$ cat src/rtl/wb_sequencer.sv
// wb_sequencer: write-side initiator for a 4-entry register bank.
// Buffers accepted result writes in a small FIFO and issues one bank write per
// cycle, in acceptance order, through the registered WR/rd/data stage.
// Reports whether a queried source register still has a write in flight.
// Optional feature macro: WB_FORWARD_EN (forwards the youngest in-flight value).
module wb_sequencer #(
  parameter int DATA_W = 16,
  parameter int ADDR_W = 2,
  parameter int DEPTH  = 4
) (
  input  logic              clock,
  input  logic              resetn,
  input  logic              res_valid,
  output logic              res_ready,
  input  logic [ADDR_W-1:0] res_rd,
  input  logic [DATA_W-1:0] res_data,
  input  logic              hold,
  output logic              WR,
  output logic [ADDR_W-1:0] rd,
  output logic [DATA_W-1:0] data,
  input  logic [ADDR_W-1:0] rs_query,
  output logic              pending,
  output logic              fwd_valid,
  output logic [DATA_W-1:0] fwd_data
);

  localparam int PTR_W = (DEPTH > 1) ? $clog2(DEPTH) : 1;
  localparam int CNT_W = $clog2(DEPTH + 1);
  localparam logic [CNT_W-1:0] FULL_CNT = CNT_W'(DEPTH);

  // FIFO storage; entries carry no reset because liveness comes from head/count
  logic [ADDR_W-1:0] mem_rd_q   [DEPTH];
  logic [DATA_W-1:0] mem_data_q [DEPTH];

  logic [PTR_W-1:0]  head_q, head_d;
  logic [PTR_W-1:0]  tail_q, tail_d;
  logic [CNT_W-1:0]  count_q, count_d;
  logic              wr_q, wr_d;
  logic [ADDR_W-1:0] rd_q, rd_d;
  logic [DATA_W-1:0] data_q, data_d;

  logic push;
  logic pop;

  // res_ready comes only from registered count, so there is no path from res_valid
  assign res_ready = (count_q != FULL_CNT);
  assign push      = res_valid & res_ready;
  assign pop       = ~hold & (count_q != '0);

  assign WR   = wr_q;
  assign rd   = rd_q;
  assign data = data_q;

  // Next-state: pointer/count bookkeeping and loading the issue stage from the head
  always_comb begin
    head_d  = head_q;
    tail_d  = tail_q;
    count_d = count_q;
    wr_d    = 1'b0;
    rd_d    = rd_q;
    data_d  = data_q;
    if (push) begin
      tail_d = tail_q + PTR_W'(1);
    end
    if (pop) begin
      head_d = head_q + PTR_W'(1);
      wr_d   = 1'b1;
      rd_d   = mem_rd_q[head_q];
      data_d = mem_data_q[head_q];
    end
    case ({push, pop})
      2'b10:   count_d = count_q + CNT_W'(1);
      2'b01:   count_d = count_q - CNT_W'(1);
      default: count_d = count_q;
    endcase
  end

  // Control and issue-stage registers; reset drops any in-progress write at once
  always_ff @(posedge clock or negedge resetn) begin
    if (!resetn) begin
      head_q  <= '0;
      tail_q  <= '0;
      count_q <= '0;
      wr_q    <= 1'b0;
      rd_q    <= '0;
      data_q  <= '0;
    end else begin
      head_q  <= head_d;
      tail_q  <= tail_d;
      count_q <= count_d;
      wr_q    <= wr_d;
      rd_q    <= rd_d;
      data_q  <= data_d;
    end
  end

  // FIFO write port: store the accepted entry at the tail
  always_ff @(posedge clock) begin
    if (push) begin
      mem_rd_q[tail_q]   <= res_rd;
      mem_data_q[tail_q] <= res_data;
    end
  end

  // Per-slot liveness and index match against the queried source register
  logic [DEPTH-1:0] slot_match;
  logic             issue_match;

  for (genvar gi = 0; gi < DEPTH; gi++) begin : g_slot
    logic [PTR_W-1:0] age;
    logic             live;
    assign age  = PTR_W'(gi) - head_q;
    assign live = (CNT_W'(age) < count_q);
    assign slot_match[gi] = live & (mem_rd_q[gi] == rs_query);
  end

  assign issue_match = wr_q & (rd_q == rs_query);
  assign pending     = issue_match | (|slot_match);

`ifdef WB_FORWARD_EN
  logic [DATA_W-1:0] fwd_sel;

  // Youngest match wins: issue stage is oldest, then FIFO from head to tail
  always_comb begin
    logic [PTR_W-1:0] slot;
    slot    = head_q;
    fwd_sel = '0;
    if (issue_match) begin
      fwd_sel = data_q;
    end
    for (int k = 0; k < DEPTH; k++) begin
      slot = head_q + PTR_W'(k);
      if (slot_match[slot]) begin
        fwd_sel = mem_data_q[slot];
      end
    end
  end

  assign fwd_valid = pending;
  assign fwd_data  = fwd_sel;
`else
  assign fwd_valid = 1'b0;
  assign fwd_data  = '0;
`endif

endmodule

$ cat config.mk
export PLATFORM = ihp-sg13g2
export DESIGN_NAME = wb_sequencer
export DESIGN_NICKNAME = d
export VERILOG_FILES = /design/src/rtl/wb_sequencer.sv
export SDC_FILE = /design/constraint.sdc
export NUM_CORES = 1
export LEC_CHECK = 0
export BUFFER_PORTS_ARGS = -buffer_cell sg13g2_buf_2
export CORE_MARGIN = 20
export CORE_UTILIZATION = 55
export DETAILED_ROUTE_END_ITERATION = 8
export PLACE_DENSITY = 0.9
export SYNTH_ARGS = -nofsm -noshare
export SYNTH_HDL_FRONTEND = slang
export SYNTH_SLANG_ARGS = --single-unit
$ cat constraint.sdc
create_clock -name clock -period 1.32 [get_ports clock]
set_input_delay 0.264 -clock clock [delete_from_list [all_inputs] [get_ports clock]]
set_output_delay 0.264 -clock clock [all_outputs]
set_load 0.02 [all_outputs]
After elaboration in Yosys (flattened, before gate mapping)
Memories as Yosys holds them, arrays and structs flattened. A register that Yosys moved wholly into a read port is not among the register bits.
Cells that the tools add are included.
Widths: inputs -> output; s select.

word-level totals
  RAM bits = 72
  word-level logic and storage cells = 44
  input bits = 24
  bits in registers = 8
  memories = 2
  output and inout port bits = 38

memories
  name        words  bits a word  rd ports  clocked after Yosys merged registers in  wr ports  RTL line  source
  mem_data_q  4      16           1         1                                        1         33        logic [DATA_W-1:0] mem_data_q [DEPTH];
  mem_rd_q    4      2            5         1                                        1         32        logic [ADDR_W-1:0] mem_rd_q [DEPTH];

cells by class
  reduce and logical (&&, ||, !) cells = 5
  muxes and demuxes = 4
  add/sub/neg operators = 8
  $lt $le $gt $ge = 4
  bitwise operators = 9
  equality and inequality tests = 8

operator list
  operator             count
  $lt 2x3->1           4
  $eq 2x2->1           5
  $and 1x1->1          7
  $pmux 3 s2           1
  $add 2x1->2 const B  2
  $reduce_or 4->1      1
  $sub 1x2->2 const A  2
  $sub 2x2->2 const A  2
  $add 3x1->3 const B  1
  $mux 1               3
  $ne 3x3->1 const B   1
  $reduce_bool 3->1    1
  $sub 3x1->3 const B  1
  $eq 2x1->1 const B   1
  $eq 2x2->1 const B   1
  $logic_not 1->1      2
  $reduce_bool 2->1    1
  $not 1->1            1
  $or 1x1->1           1

Longest topological paths before layout
Gate-level depths: netlist of run 1.

  word-level depth = 5
  gate-level depth with buffers = 7
  gate-level depth less buffers = 5

Worst setup path after synthesis of run 1
OpenSTA, ideal clock, no wires.

  path type = register -> output
  from = reg count_q[0]
  to = out pending
  slack = 0.123 ns
  required time = 1.056 ns
  path buffers = 1
  stages on the path, launching flop included = 7
  arrival = 0.933 ns
  cells stage by stage = dfrbpq_1 > buf_2 > or2_1 > mux2_1 > a22oi_1 > a21o_1 > nand4_1

between the ends
  word-level cells in the longest chain between the ends = 4
  elaborated cells on any way between the ends = 10
  classes of those cells = order compare (4); bitwise (5); reduce/logical (1)

ends and longest elaborated chain
  what                    RTL line  source
  start, declared         37        logic [CNT_W-1:0] count_q, count_d;
  start signal, assigned  90        count_q <= count_d;
  $lt 2x3->1              113       assign live = (CNT_W'(age) < count_q);
  $and 1x1->1             114       assign slot_match[gi] = live & (mem_rd_q[gi] == rs_query);
  $reduce_or 4->1 *       118       assign pending = issue_match | (|slot_match);
  $or 1x1->1 *            118
  end, declared           22        output logic pending,

Mark *: on every way between the ends. The rest lies on a longest branch, timed or not.

==> key figures, run 1 <==
Status
  – Run status: finished, violations left
  – Violations in the final reports: fanout limit, setup timing

Detailed routing
  – Detailed-route DRC error count: 0
  – Total length of routed wires: 13,400 µm
  – Total via count in the routed design: 2,665
  – Number of iterations in the first detailed-routing pass: 4
  – Wirelength per Cell: 28.3 µm
  – Via-per-instance ratio: between 5 and 6
  – Number of antenna-violating nets in the routed design: 0
  – Iteration-0 DRC count of the detailed router: 121

STA
  – Worst Clk Skew: 0.00235 ns
  – Fraction of the cycle the final worst path needs: 113%
  – Final setup margin: -0.174 ns
  – Max-slew violation total from the final report: 0
  – Setup repair after global routing missed its margin: true
  – Endpoints failing setup: 1
  – Clock period minus final worst setup slack: 1.49 ns
  – Max-fanout violation count: 1
  – Worst slew margin: 83.6%
  – Transition time of the tightest slew-check pin: just over 0.4 ns
  – Endpoints failing hold: 0
  – Highest clock rate: 670 MHz

Floorplan
  – Chip Height: 162 µm
  – Die X-Extent: 162 µm
  – Number of ports placed on the die boundary: 62
  – Row count: 31
  – Area of the core: 14,300 µm²
  – Initial standard-cell utilization of the core: between 50% and 60%
  – Die area: 26,400 µm²
  – TAP cells: 0

Logic synthesis
  – Yosys warning count: 1
  – Seq cells post-synth: 98
  – Sequential area share after synthesis: around three fifths
  – Summed instance area of the synthesized netlist: 8250 µm²
  – Average instance area after synthesis: between 20 and 30 µm²
  – Distinct cells, synth: 30
  – Post-Synthesis Cells: 309

Worst setup path
  – Critical path class: reg2out
  – Cell with the largest stage delay on the worst path: sg13g2_or4_1
  – Kind of start point of the critical path: flip-flop
  – Maximum fanout along the worst path: 4
  – Worst stage delay on the critical path: 0.21 ns
  – CP delay by family, top: simple AND/OR/NAND/NOR gates
  – Required time of the worst setup path: 1.06 ns
  – Ordered cell list for the critical path: xnor2_1, buf_1, a21oi_1, or4_1, nand4_1, buf_2
  – Worst path arrival time: 1.23 ns
  – CP Capture Type: output port
  – CP bufs+invs: 2

Global route
  – Pin count of the biggest net entering global routing: 17
  – GRT Residual Overflow: 0
  – Initial antenna violation count: 0
  – GRT Util Overall: under 10%
  – Vias in the first global route: ~3,000
  – Wire length of the first global-routing pass: 21,300 µm

Clocking
  – Clock root buffer: sg13g2_buf_4
  – Total number of clock tree sinks: 98
  – TritonCTS clock tree: done
  – Clock slew at reported path FFs: ~0.04 ns
  – H-tree levels: 4
  – Number of clock buffers inserted by TritonCTS: 17
  – Hold-fix buffers at CTS: 0
  – Worst-case clock buffer depth: 2
  – Skew-Pair Late Insertion Delay: 0.34 ns

Hold path
  – Worst hold path type: in2reg

Finish
  – Number of antenna cells inserted: 0
  – Area Growth Syn to Fin: 17.9%
  – Most common library cell in the layout ignoring fill and taps: sg13g2_mux2_1
  – Share of layout cells above drive strength 1: around 18%
  – Final design instance area without fill: 9730 µm²
  – Top library cells by usage in the layout, fill and taps aside: 92 x sg13g2_mux2_1, 91 x sg13g2_dfrbpq_1, 72 x sg13g2_tiehi, 53 x sg13g2_buf_2, 21 x sg13g2_buf_1
  – Layout fillers: 585
  – Nets@finish: between 400 and 500
  – Number of standard cells in the layout, taps in and fillers out: 473

Power and ir drop
  – Power per Cell Area: 1250 nW/µm²
  – Static power due to leakage: 362 nW
  – Peak ir drop on the vdd network: 22.2 mV

Placement
  – Routability congestion estimate from global placement: 0.514
  – Sum of net half-perimeters after detailed placement: 10,000 µm
  – Area after detailed placement: 9150 µm²
  – Port buffer count: 44
  – Count of placed standard cells including taps: 432

Job
  – Number of max-cap violations: 0
[registers in the layout, indices dropped and copies added (netlist names)]
name	count
WR	1
count_q	3
data	16
head_q	2
mem_data_q	64
mem_rd_q	8
rd	2
tail_q	2
[where the power goes]
part,total (mW),switching (mW),internal [mW]
Sequential,6.71,0.582,6.13
Combinational,3.76,1.48,2.28
Clock,1.69,0.741,0.947
Total,12.2,2.80,9.35
[cell type report]
class                           count  area (µm²)  area share [%]
Sequential cell                    98        4810            49.5
Multi-Input combinational cell    170        3030            31.1
Timing Repair Buffer               80         748            7.68
Tie cell                           89         646            6.64
Clock buffer                       17         392            4.03
Clock inverter                     14        76.2           0.783
Inverter                            5        27.2           0.280
[cell usage after synthesis]
cell | number | area (µm²)
sg13g2_tiehi | 1 | 7.26
sg13g2_tielo | 1 | 7.26
sg13g2_mux2_1 | 92 | 1670
sg13g2_nand4_1 | 4 | 43.5
sg13g2_dfrbpq_1 | 98 | 4800
sg13g2_nor2_1 | 1 | 7.26
sg13g2_xor2_1 | 1 | 14.5
sg13g2_mux4_1 | 18 | 686
sg13g2_nand2b_1 | 3 | 27.2
sg13g2_a21o_1 | 2 | 25.4
sg13g2_buf_4 | 3 | 43.5
sg13g2_buf_16 | 1 | 45.4
sg13g2_nor2_2 | 1 | 10.9
sg13g2_nand3_1 | 6 | 54.4
sg13g2_and2_1 | 3 | 27.2
sg13g2_o21ai_1 | 3 | 27.2
sg13g2_and4_1 | 1 | 14.5
sg13g2_or4_1 | 1 | 14.5
sg13g2_buf_8 | 4 | 94.3
sg13g2_inv_1 | 5 | 27.2
sg13g2_buf_2 | 7 | 63.5
sg13g2_xnor2_1 | 16 | 232
sg13g2_buf_1 | 19 | 138
sg13g2_a21oi_2 | 1 | 14.5
sg13g2_nand3b_1 | 1 | 12.7
sg13g2_nand2_2 | 1 | 10.9
sg13g2_a21oi_1 | 5 | 45.4
sg13g2_a22oi_1 | 3 | 32.5
sg13g2_or2_1 | 2 | 18.1
sg13g2_nand2_1 | 5 | 36.3
[path summary, 6_finish.rpt]
kind                                                to  cells past startpoint  slack [ns]                  startpoint
max                                            pending                      6       -0.17    mem_rd_q[3][1]$_DFFE_PP_
min                         mem_data_q[0][5]$_DFFE_PP_                      2        0.14                 res_data[5]
max reg2reg                mem_data_q[0][11]$_DFFE_PP_                      7        0.10      count_q[0]$_DFFE_PN0P_
max in group asynchronous          data[5]$_DFFE_PN0P_                      2        0.82                      resetn
min in group asynchronous          data[4]$_DFFE_PN0P_                      1        0.18                      resetn
min reg2reg                 mem_data_q[1][3]$_DFFE_PP_                      1        0.32  mem_data_q[1][3]$_DFFE_PP_
[per-layer routing]
layer	up-vias	wire (µm)	global-route usage, %
Metal2	1211	7710	19.2
Metal4	0	102	0
Metal5	-	0	0
Metal3	30	5570	10.7
Metal1	1424	-	-
[worst reg2reg max path, delay by kind of cell, from the launching register on]
kind / cells / stage delay, ns
AO/OA/AOI/OAI: 1 / 0.18
buffers and inverters: 2 / 0.28
flip-flops: 1 / 0.20
multiplexers: 1 / 0.19
AND/OR/NAND/NOR: 3 / 0.26
[timing repair]
action / 4_1_cts / 5_1_grt
setup endpoints to repair: 1 / 27
pin swaps: 10 / 0
resized for setup: 8 / 8
setup buffers: 10 / 0
[cells by family after synthesis]
family	Yosys count	share of synthesized area (%)
AOI/OAI and AO/OA	14	1.76
xor gates and xnor gates	17	2.99
buffers and inverters	39	4.99
DFF	98	58.2
muxes	110	28.5
other	2	0.176
and+or+nand+nor	29	3.36
[through the flow]
stage | setup TNS [ns] | hold WS (ns) | setup slack [ns] | utilization (%) | total power [mW]
2_1_floorplan | 0 | 0.290 | 0.123 | - | 9.50
5_1_grt | -0.266 | 0.117 | -0.266 | 68.1 | 12.7
3_3_place_gp | 0 | 0.302 | 0.0233 | 64.0 | 10.2
3_5_place_dp | -0.0474 | 0.309 | -0.0474 | 64.0 | 10.4
4_1_cts | -0.178 | 0.128 | -0.178 | 67.9 | 12.2
6_report | -0.174 | 0.139 | -0.174 | 68.1 | 12.2
(Power assumes the default switching activity.)
==> run 2, diff against run 1 <==
Settings changed: CORE_UTILIZATION 55 to 52, PLACE_DENSITY 0.9 to 0.89.
Clock period 1.32 ns to 1.2 ns, I/O delays scaled along.
==> key figures, run 2 (same netlist as run 1, synthesis figures left out) <==
Status
  – Run status: finished, violations left (unchanged)
  – Violations in the final reports: fanout limit, setup timing (unchanged)

Hold path
  – Beginning of the worst hold path: res_data[15] (was res_data[5])
  – Min-Delay Path Depth: 2 (unchanged)
  – Hold Crit Endpoint: mem_data_q[3][15]$_DFFE_PP_ (was mem_data_q[0][5]$_DFFE_PP_)
  – Worst hold path type: in2reg (unchanged)

Finish
  – Area Growth Syn to Fin: 20.2% (was 17.9%)
  – Number of standard cells in the layout, taps in and fillers out: 489 (was 473)
  – Top library cells by usage in the layout, fill and taps aside: 93 x sg13g2_dfrbpq_1, 92 x sg13g2_mux2_1, 72 x sg13g2_tiehi, 57 x sg13g2_buf_2, 28 x sg13g2_buf_1 (was 92 x sg13g2_mux2_1, 91 x sg13g2_dfrbpq_1, 72 x sg13g2_tiehi, 53 x sg13g2_buf_2, 21 x sg13g2_buf_1)
  – Util after Layout: 65.2% (was 68.1%)
  – Most common library cell in the layout ignoring fill and taps: sg13g2_dfrbpq_1 (was sg13g2_mux2_1)
  – Nets@finish: 501 (was 485)
  – Layout fillers: 658 (was 585)
  – Share of layout cells above drive strength 1: 19.4% (was 18.4%)
  – Number of antenna cells inserted: 0 (unchanged)
  – Flip-flop count of the largest register after layout: 64 (unchanged)
  – Largest reg by FF count: mem_data_q (unchanged)

Global route
  – GRT Util Overall: 6.61% (was 7.23%)
  – Initial antenna violation count: 0 (unchanged)
  – GRT Residual Overflow: 0 (unchanged)
  – Pin count of the biggest net entering global routing: 17 (unchanged)
  – Vias in the first global route: 3,005 (was 3,002)
  – Wire length of the first global-routing pass: 20,500 µm (was 21,300 µm)

Placement
  – Count of placed standard cells including taps: 445 (was 432)
  – Port buffer count: 44 (unchanged)
  – Sum of net half-perimeters after detailed placement: 10,300 µm (was 10,000 µm)
  – Routability congestion estimate from global placement: 0.518 (was 0.514)
  – Post-place setup slack: -0.124 ns (was -0.0474 ns)

STA
  – Clock period minus final worst setup slack: 1.50 ns
  – Worst Clk Skew: 0.00539 ns (was 0.00235 ns)
  – Max-fanout violation count: 1 (unchanged)
  – Setup repair after global routing missed its margin: true (unchanged)
  – Min Hold Slack: 0.112 ns (was 0.139 ns)
  – Endpoints failing hold: 0 (unchanged)
  – Max-slew violation total from the final report: 0 (unchanged)
  – Worst slew margin: 90.2% (was 83.6%)
  – Final setup margin: -0.304 ns (was -0.174 ns)
  – Fraction of the cycle the final worst path needs: 125%
  – Endpoints failing setup: 1 (unchanged)
  – Transition time of the tightest slew-check pin: 0.245 ns (was 0.410 ns)
  – Highest clock rate: 665 MHz

Worst setup path
  – Required time of the worst setup path: 0.96 ns (was 1.06 ns)
  – Ordered cell list for the critical path: xnor2_1, nand4_1, and4_1, a21o_1, nand4_1, buf_2 (was xnor2_1, buf_1, a21oi_1, or4_1, nand4_1, buf_2)
  – Critical path's most frequent cell: sg13g2_nand4_1
  – Reg-to-reg startpoint: count_q[0]$_DFFE_PN0P_ (unchanged)
  – CP bufs+invs: 1 (was 2)
  – Cell with the largest stage delay on the worst path: sg13g2_dfrbpq_2 (was sg13g2_or4_1)
  – CP delay by family, top: simple AND/OR/NAND/NOR gates (unchanged)
  – CP Capture Type: output port (unchanged)
  – Critical path depth in cells: 6 (unchanged)
  – Maximum fanout along the worst path: 4 (unchanged)
  – Depth of the most critical reg-to-reg path: 8 (was 7)
  – Critical path class: reg2out (unchanged)
  – Worst stage delay on the critical path: 0.19 ns (was 0.21 ns)
  – Worst path arrival time: 1.26 ns (was 1.23 ns)
  – Kind of start point of the critical path: flip-flop (unchanged)
  – Crit Reg-Reg Endpoint: mem_data_q[3][13]$_DFFE_PP_ (was mem_data_q[0][11]$_DFFE_PP_)
  – Slack of the worst reg-to-reg path: 0.04 ns (was 0.10 ns)

Clocking
  – Skew-Pair Late Insertion Delay: 0.34 ns (about the same)
  – Total number of clock tree sinks: 98 (unchanged)
  – Clock slew at reported path FFs: 0.04 ns (about the same)
  – Clock root buffer: sg13g2_buf_4 (unchanged)
  – Number of clock buffers inserted by TritonCTS: 17 (unchanged)
  – H-tree levels: 4 (unchanged)
  – TritonCTS clock tree: done (unchanged)
  – Hold-fix buffers at CTS: 0 (unchanged)
  – Worst-case clock buffer depth: 2 (unchanged)

Floorplan
  – Die X-Extent: 166 µm (was 162 µm)
  – Die area: 27,500 µm² (was 26,400 µm²)
  – Area of the core: 15,200 µm² (was 14,300 µm²)
  – Row count: 32 (was 31)
  – TAP cells: 0 (unchanged)
  – Initial standard-cell utilization of the core: 54.2% (was 57.8%)
  – Chip Height: 166 µm (was 162 µm)
  – Number of ports placed on the die boundary: 62 (unchanged)

Detailed routing
  – Total via count in the routed design: 2,762 (was 2,665)
  – Number of antenna-violating nets in the routed design: 0 (unchanged)
  – Iteration-0 DRC count of the detailed router: 79 (was 121)
  – Via-per-instance ratio: 5.65 (was 5.63)
  – Total length of routed wires: 13,400 µm (about the same)
  – Number of iterations in the first detailed-routing pass: 4 (unchanged)
  – Wirelength per Cell: 27.3 µm (was 28.3 µm)
  – Detailed-route DRC error count: 0 (unchanged)

Job
  – Number of max-cap violations: 0 (unchanged)

Power and ir drop
  – Sum of internal, switching and leakage power: 13.5 mW (was 12.2 mW)
  – Static power due to leakage: 410 nW (was 362 nW)
  – Power per Cell Area: 1360 nW/µm² (was 1250 nW/µm²)
  – Peak ir drop on the vdd network: 29.3 mV (was 22.2 mV)
==> run 2: worst max path at each step <==
| stage | to | slack [ns] | startpoint |
|---|---|---|---|
| after floorplan | pending | 0.03 | count_q[0]$_DFFE_PN0P_ |
| after global placement | pending | -0.05 | rs_query[0] |
| final | pending | -0.30 | mem_rd_q[3][0]$_DFFE_PP_ |
| after global routing | pending | -0.39 | mem_rd_q[2][0]$_DFFE_PP_ |
| after CTS | pending | -0.31 | mem_rd_q[2][0]$_DFFE_PP_ |
| after detailed placement | pending | -0.12 | rs_query[0] |
==> run 2: metal layers <==
| metal | track usage (%) | vias up | wire length (µm) |
|---|---|---|---|
| Metal1 | - | 1461 | - |
| Metal2 | 17.5 | 1245 | 7610 |
| Metal3 | 9.61 | 56 | 5370 |
| Metal4 | 0.309 | 0 | 390 |
| Metal5 | 0 | - | 0 |
==> run 2: area by class of cell <==
type / count / area [µm²] / share of cell area (%)
clock inverters: 14 / 76.2 / 0.769
multi-input cells: 170 / 3030 / 30.6
inverters: 5 / 27.2 / 0.274
clock buffers: 17 / 392 / 3.95
tie cells: 89 / 646 / 6.51
flip-flops and latches: 98 / 4810 / 48.5
repair buffers: 96 / 934 / 9.42
==> run 2: worst reg2reg max path: cells and delay by family (launching register included) <==
family                 cells  stage delay [ns]
multiplexers               1             0.16
buffers and inverters      4             0.42
flip-flops                 1             0.20
AND/OR/NAND/NOR            2             0.13
AO/OA/AOI/OAI              1             0.13
==> run 2: report_power, final <==
group,internal (mW),switching (mW),total (mW)
clock network,1.04,0.805,1.85
registers,6.73,0.638,7.37
logic,2.61,1.68,4.29
==> run 2: through the flow <==
stage	area (µm²)	TNS (ns)
after floorplan	8880	0
after global placement	9230	-0.0464
after detailed placement	9230	-0.666
after CTS	9810	-0.346
after global routing	9920	-0.506
final	9920	-0.304
==> run 2: what timing repair did <==
item / CTS / global route
setup endpoints to repair: 21 / 68
setup buffers: 8 / 5
gates resized for setup: 13 / 11
pin swaps: 17 / 6
==> run 3, diff against run 2 <==
Settings changed: REMOVE_ABC_BUFFERS from default to 1.
==> key figures, run 3 (same netlist as run 1, synthesis figures left out) <==
Status
  – Run status: finished, violations left (unchanged)
  – Violations in the final reports: fanout limit, setup timing (unchanged)

Floorplan
  – Area of the core: 15,200 µm² (unchanged)
  – Number of ports placed on the die boundary: 62 (unchanged)
  – Chip Height: 166 µm (unchanged)
  – Initial standard-cell utilization of the core: 54.2% (unchanged)
  – Die X-Extent: 166 µm (unchanged)
  – TAP cells: 0 (unchanged)
  – Row count: 32 (unchanged)
  – Die area: 27,500 µm² (unchanged)

Finish
  – Number of standard cells in the layout, taps in and fillers out: 487 (was 489)
  – Largest reg by FF count: mem_data_q (unchanged)
  – Number of antenna cells inserted: 0 (unchanged)
  – Most common library cell in the layout ignoring fill and taps: sg13g2_mux2_1 (was sg13g2_dfrbpq_1)
  – Share of layout cells above drive strength 1: 20.3% (was 19.4%)
  – Util after Layout: 65.3% (was 65.2%)
  – Flip-flop count of the largest register after layout: 64 (unchanged)
  – Nets@finish: 499 (was 501)
  – Final design instance area without fill: 9940 µm² (was 9920 µm²)
  – Top library cells by usage in the layout, fill and taps aside: 92 x sg13g2_mux2_1, 91 x sg13g2_dfrbpq_1, 72 x sg13g2_tiehi, 59 x sg13g2_buf_2, 25 x sg13g2_buf_8 (was 93 x sg13g2_dfrbpq_1, 92 x sg13g2_mux2_1, 72 x sg13g2_tiehi, 57 x sg13g2_buf_2, 28 x sg13g2_buf_1)
  – Area Growth Syn to Fin: 20.4% (was 20.2%)

STA
  – Highest clock rate: 672 MHz (was 665 MHz)
  – Max-fanout violation count: 1 (unchanged)
  – Endpoints failing hold: 0 (unchanged)
  – Fraction of the cycle the final worst path needs: 124% (was 125%)
  – Max-slew violation total from the final report: 0 (unchanged)
  – Clock period minus final worst setup slack: 1.49 ns (was 1.50 ns)
  – Worst slew margin: 91.1% (was 90.2%)
  – Final setup margin: -0.288 ns (was -0.304 ns)
  – Transition time of the tightest slew-check pin: 0.224 ns (was 0.245 ns)
  – Endpoints failing setup: 1 (unchanged)
  – Worst Clk Skew: 0.00384 ns (was 0.00539 ns)
  – Setup repair after global routing missed its margin: true (unchanged)

Worst setup path
  – Cell with the largest stage delay on the worst path: sg13g2_dfrbpq_2 (unchanged)
  – Critical path class: reg2out (unchanged)
  – CP Capture Type: output port (unchanged)
  – Worst stage delay on the critical path: 0.20 ns (was 0.19 ns)
  – Maximum fanout along the worst path: 4 (unchanged)
  – CP bufs+invs: 2 (was 1)
  – Ordered cell list for the critical path: xnor2_1, buf_1, a22oi_1, and2_1, or4_1, nand4_1, buf_2 (was xnor2_1, nand4_1, and4_1, a21o_1, nand4_1, buf_2)
  – CP delay by family, top: simple AND/OR/NAND/NOR gates (unchanged)
  – Required time of the worst setup path: 0.96 ns (about the same)
  – Worst path arrival time: 1.25 ns (was 1.26 ns)
  – Kind of start point of the critical path: flip-flop (unchanged)

Job
  – Number of max-cap violations: 0 (unchanged)

Clocking
  – Total number of clock tree sinks: 98 (unchanged)
  – Number of clock buffers inserted by TritonCTS: 17 (unchanged)
  – TritonCTS clock tree: done (unchanged)
  – H-tree levels: 4 (unchanged)
  – Clock slew at reported path FFs: 0.04 ns (about the same)
  – Skew-Pair Late Insertion Delay: 0.34 ns (about the same)
  – Worst-case clock buffer depth: 2 (unchanged)
  – Clock root buffer: sg13g2_buf_4 (unchanged)
  – Hold-fix buffers at CTS: 0 (unchanged)

Global route
  – GRT Util Overall: 6.76% (was 6.61%)
  – Wire length of the first global-routing pass: 21,000 µm (was 20,500 µm)
  – GRT Residual Overflow: 0 (unchanged)
  – Vias in the first global route: 2,967 (was 3,005)
  – Initial antenna violation count: 0 (unchanged)
  – Pin count of the biggest net entering global routing: 17 (unchanged)

Detailed routing
  – Total via count in the routed design: 2,705 (was 2,762)
  – Total length of routed wires: 13,800 µm (was 13,400 µm)
  – Via-per-instance ratio: 5.55 (was 5.65)
  – Iteration-0 DRC count of the detailed router: 99 (was 79)
  – Detailed-route DRC error count: 0 (unchanged)
  – Wirelength per Cell: 28.3 µm (was 27.3 µm)
  – Number of antenna-violating nets in the routed design: 0 (unchanged)
  – Number of iterations in the first detailed-routing pass: 4 (unchanged)

Placement
  – Area after detailed placement: 9290 µm² (was 9230 µm²)
  – Port buffer count: 44 (unchanged)
  – Routability congestion estimate from global placement: 0.521 (was 0.518)
  – Post-place setup slack: -0.134 ns (was -0.124 ns)
  – Count of placed standard cells including taps: 445 (unchanged)
  – Sum of net half-perimeters after detailed placement: 10,400 µm (was 10,300 µm)

Power and ir drop
  – Peak ir drop on the vdd network: 18.3 mV (was 29.3 mV)
  – Static power due to leakage: 406 nW (was 410 nW)
  – Sum of internal, switching and leakage power: 13.5 mW (about the same)
  – Power per Cell Area: 1360 nW/µm² (about the same)

Hold path
  – Worst hold path type: in2reg (unchanged)
run 3: where the power goes:
part	internal [mW]	switching, mW	total, mW
combinational	2.61	1.63	4.23
sequential	6.74	0.683	7.42
clock	1.04	0.811	1.85
run 3: final timing paths:
check / start / to / slack, ns / depth (start not counted)
max: mem_rd_q[2][0]$_DFFE_PP_ / pending / -0.29 / 7
min: res_data[15] / mem_data_q[2][15]$_DFFE_PP_ / 0.12 / 2
max reg2reg: count_q[0]$_DFFE_PN0P_ / mem_data_q[1][2]$_DFFE_PP_ / 0.04 / 7
min reg2reg: mem_data_q[3][1]$_DFFE_PP_ / mem_data_q[3][1]$_DFFE_PP_ / 0.32 / 1
max in group asynchronous: resetn / data[7]$_DFFE_PN0P_ / 0.78 / 2
min in group asynchronous: resetn / WR$_DFF_PN0_ / 0.13 / 1
run 3: routing by layer:
layer | wire [µm] | track usage, % | up-vias
Metal1 | - | - | 1454
Metal2 | 7750 | 17.5 | 1211
Metal3 | 5700 | 10.3 | 40
Metal4 | 317 | 0 | 0
Metal5 | 0 | 0 | -
run 3: cell type report:
| class | instances | area [µm²] |
|---|---|---|
| Fill cell | 663 | 5280 |
| Sequential cell | 98 | 4810 |
| Multi-Input combinational cell | 170 | 3030 |
| Timing Repair Buffer | 94 | 951 |
| Tie cell | 89 | 646 |
| Clock buffer | 17 | 392 |
| Clock inverter | 14 | 76.2 |
| Inverter | 5 | 27.2 |
run 3: timing repair:
action,in CTS,in global routing
pin swaps,8,5
endpoints found under the setup margin,26,60
resized for setup,7,13
setup buffers,4,7
run 3: stage by stage:
stage | hold slack [ns] | TNS [ns]
floorplan | 0.290 | -23.68
global placement | 0.303 | -0.0549
detailed placement | 0.309 | -0.313
CTS | 0.106 | -0.319
global route | 0.0932 | -0.643
finish | 0.116 | -0.288
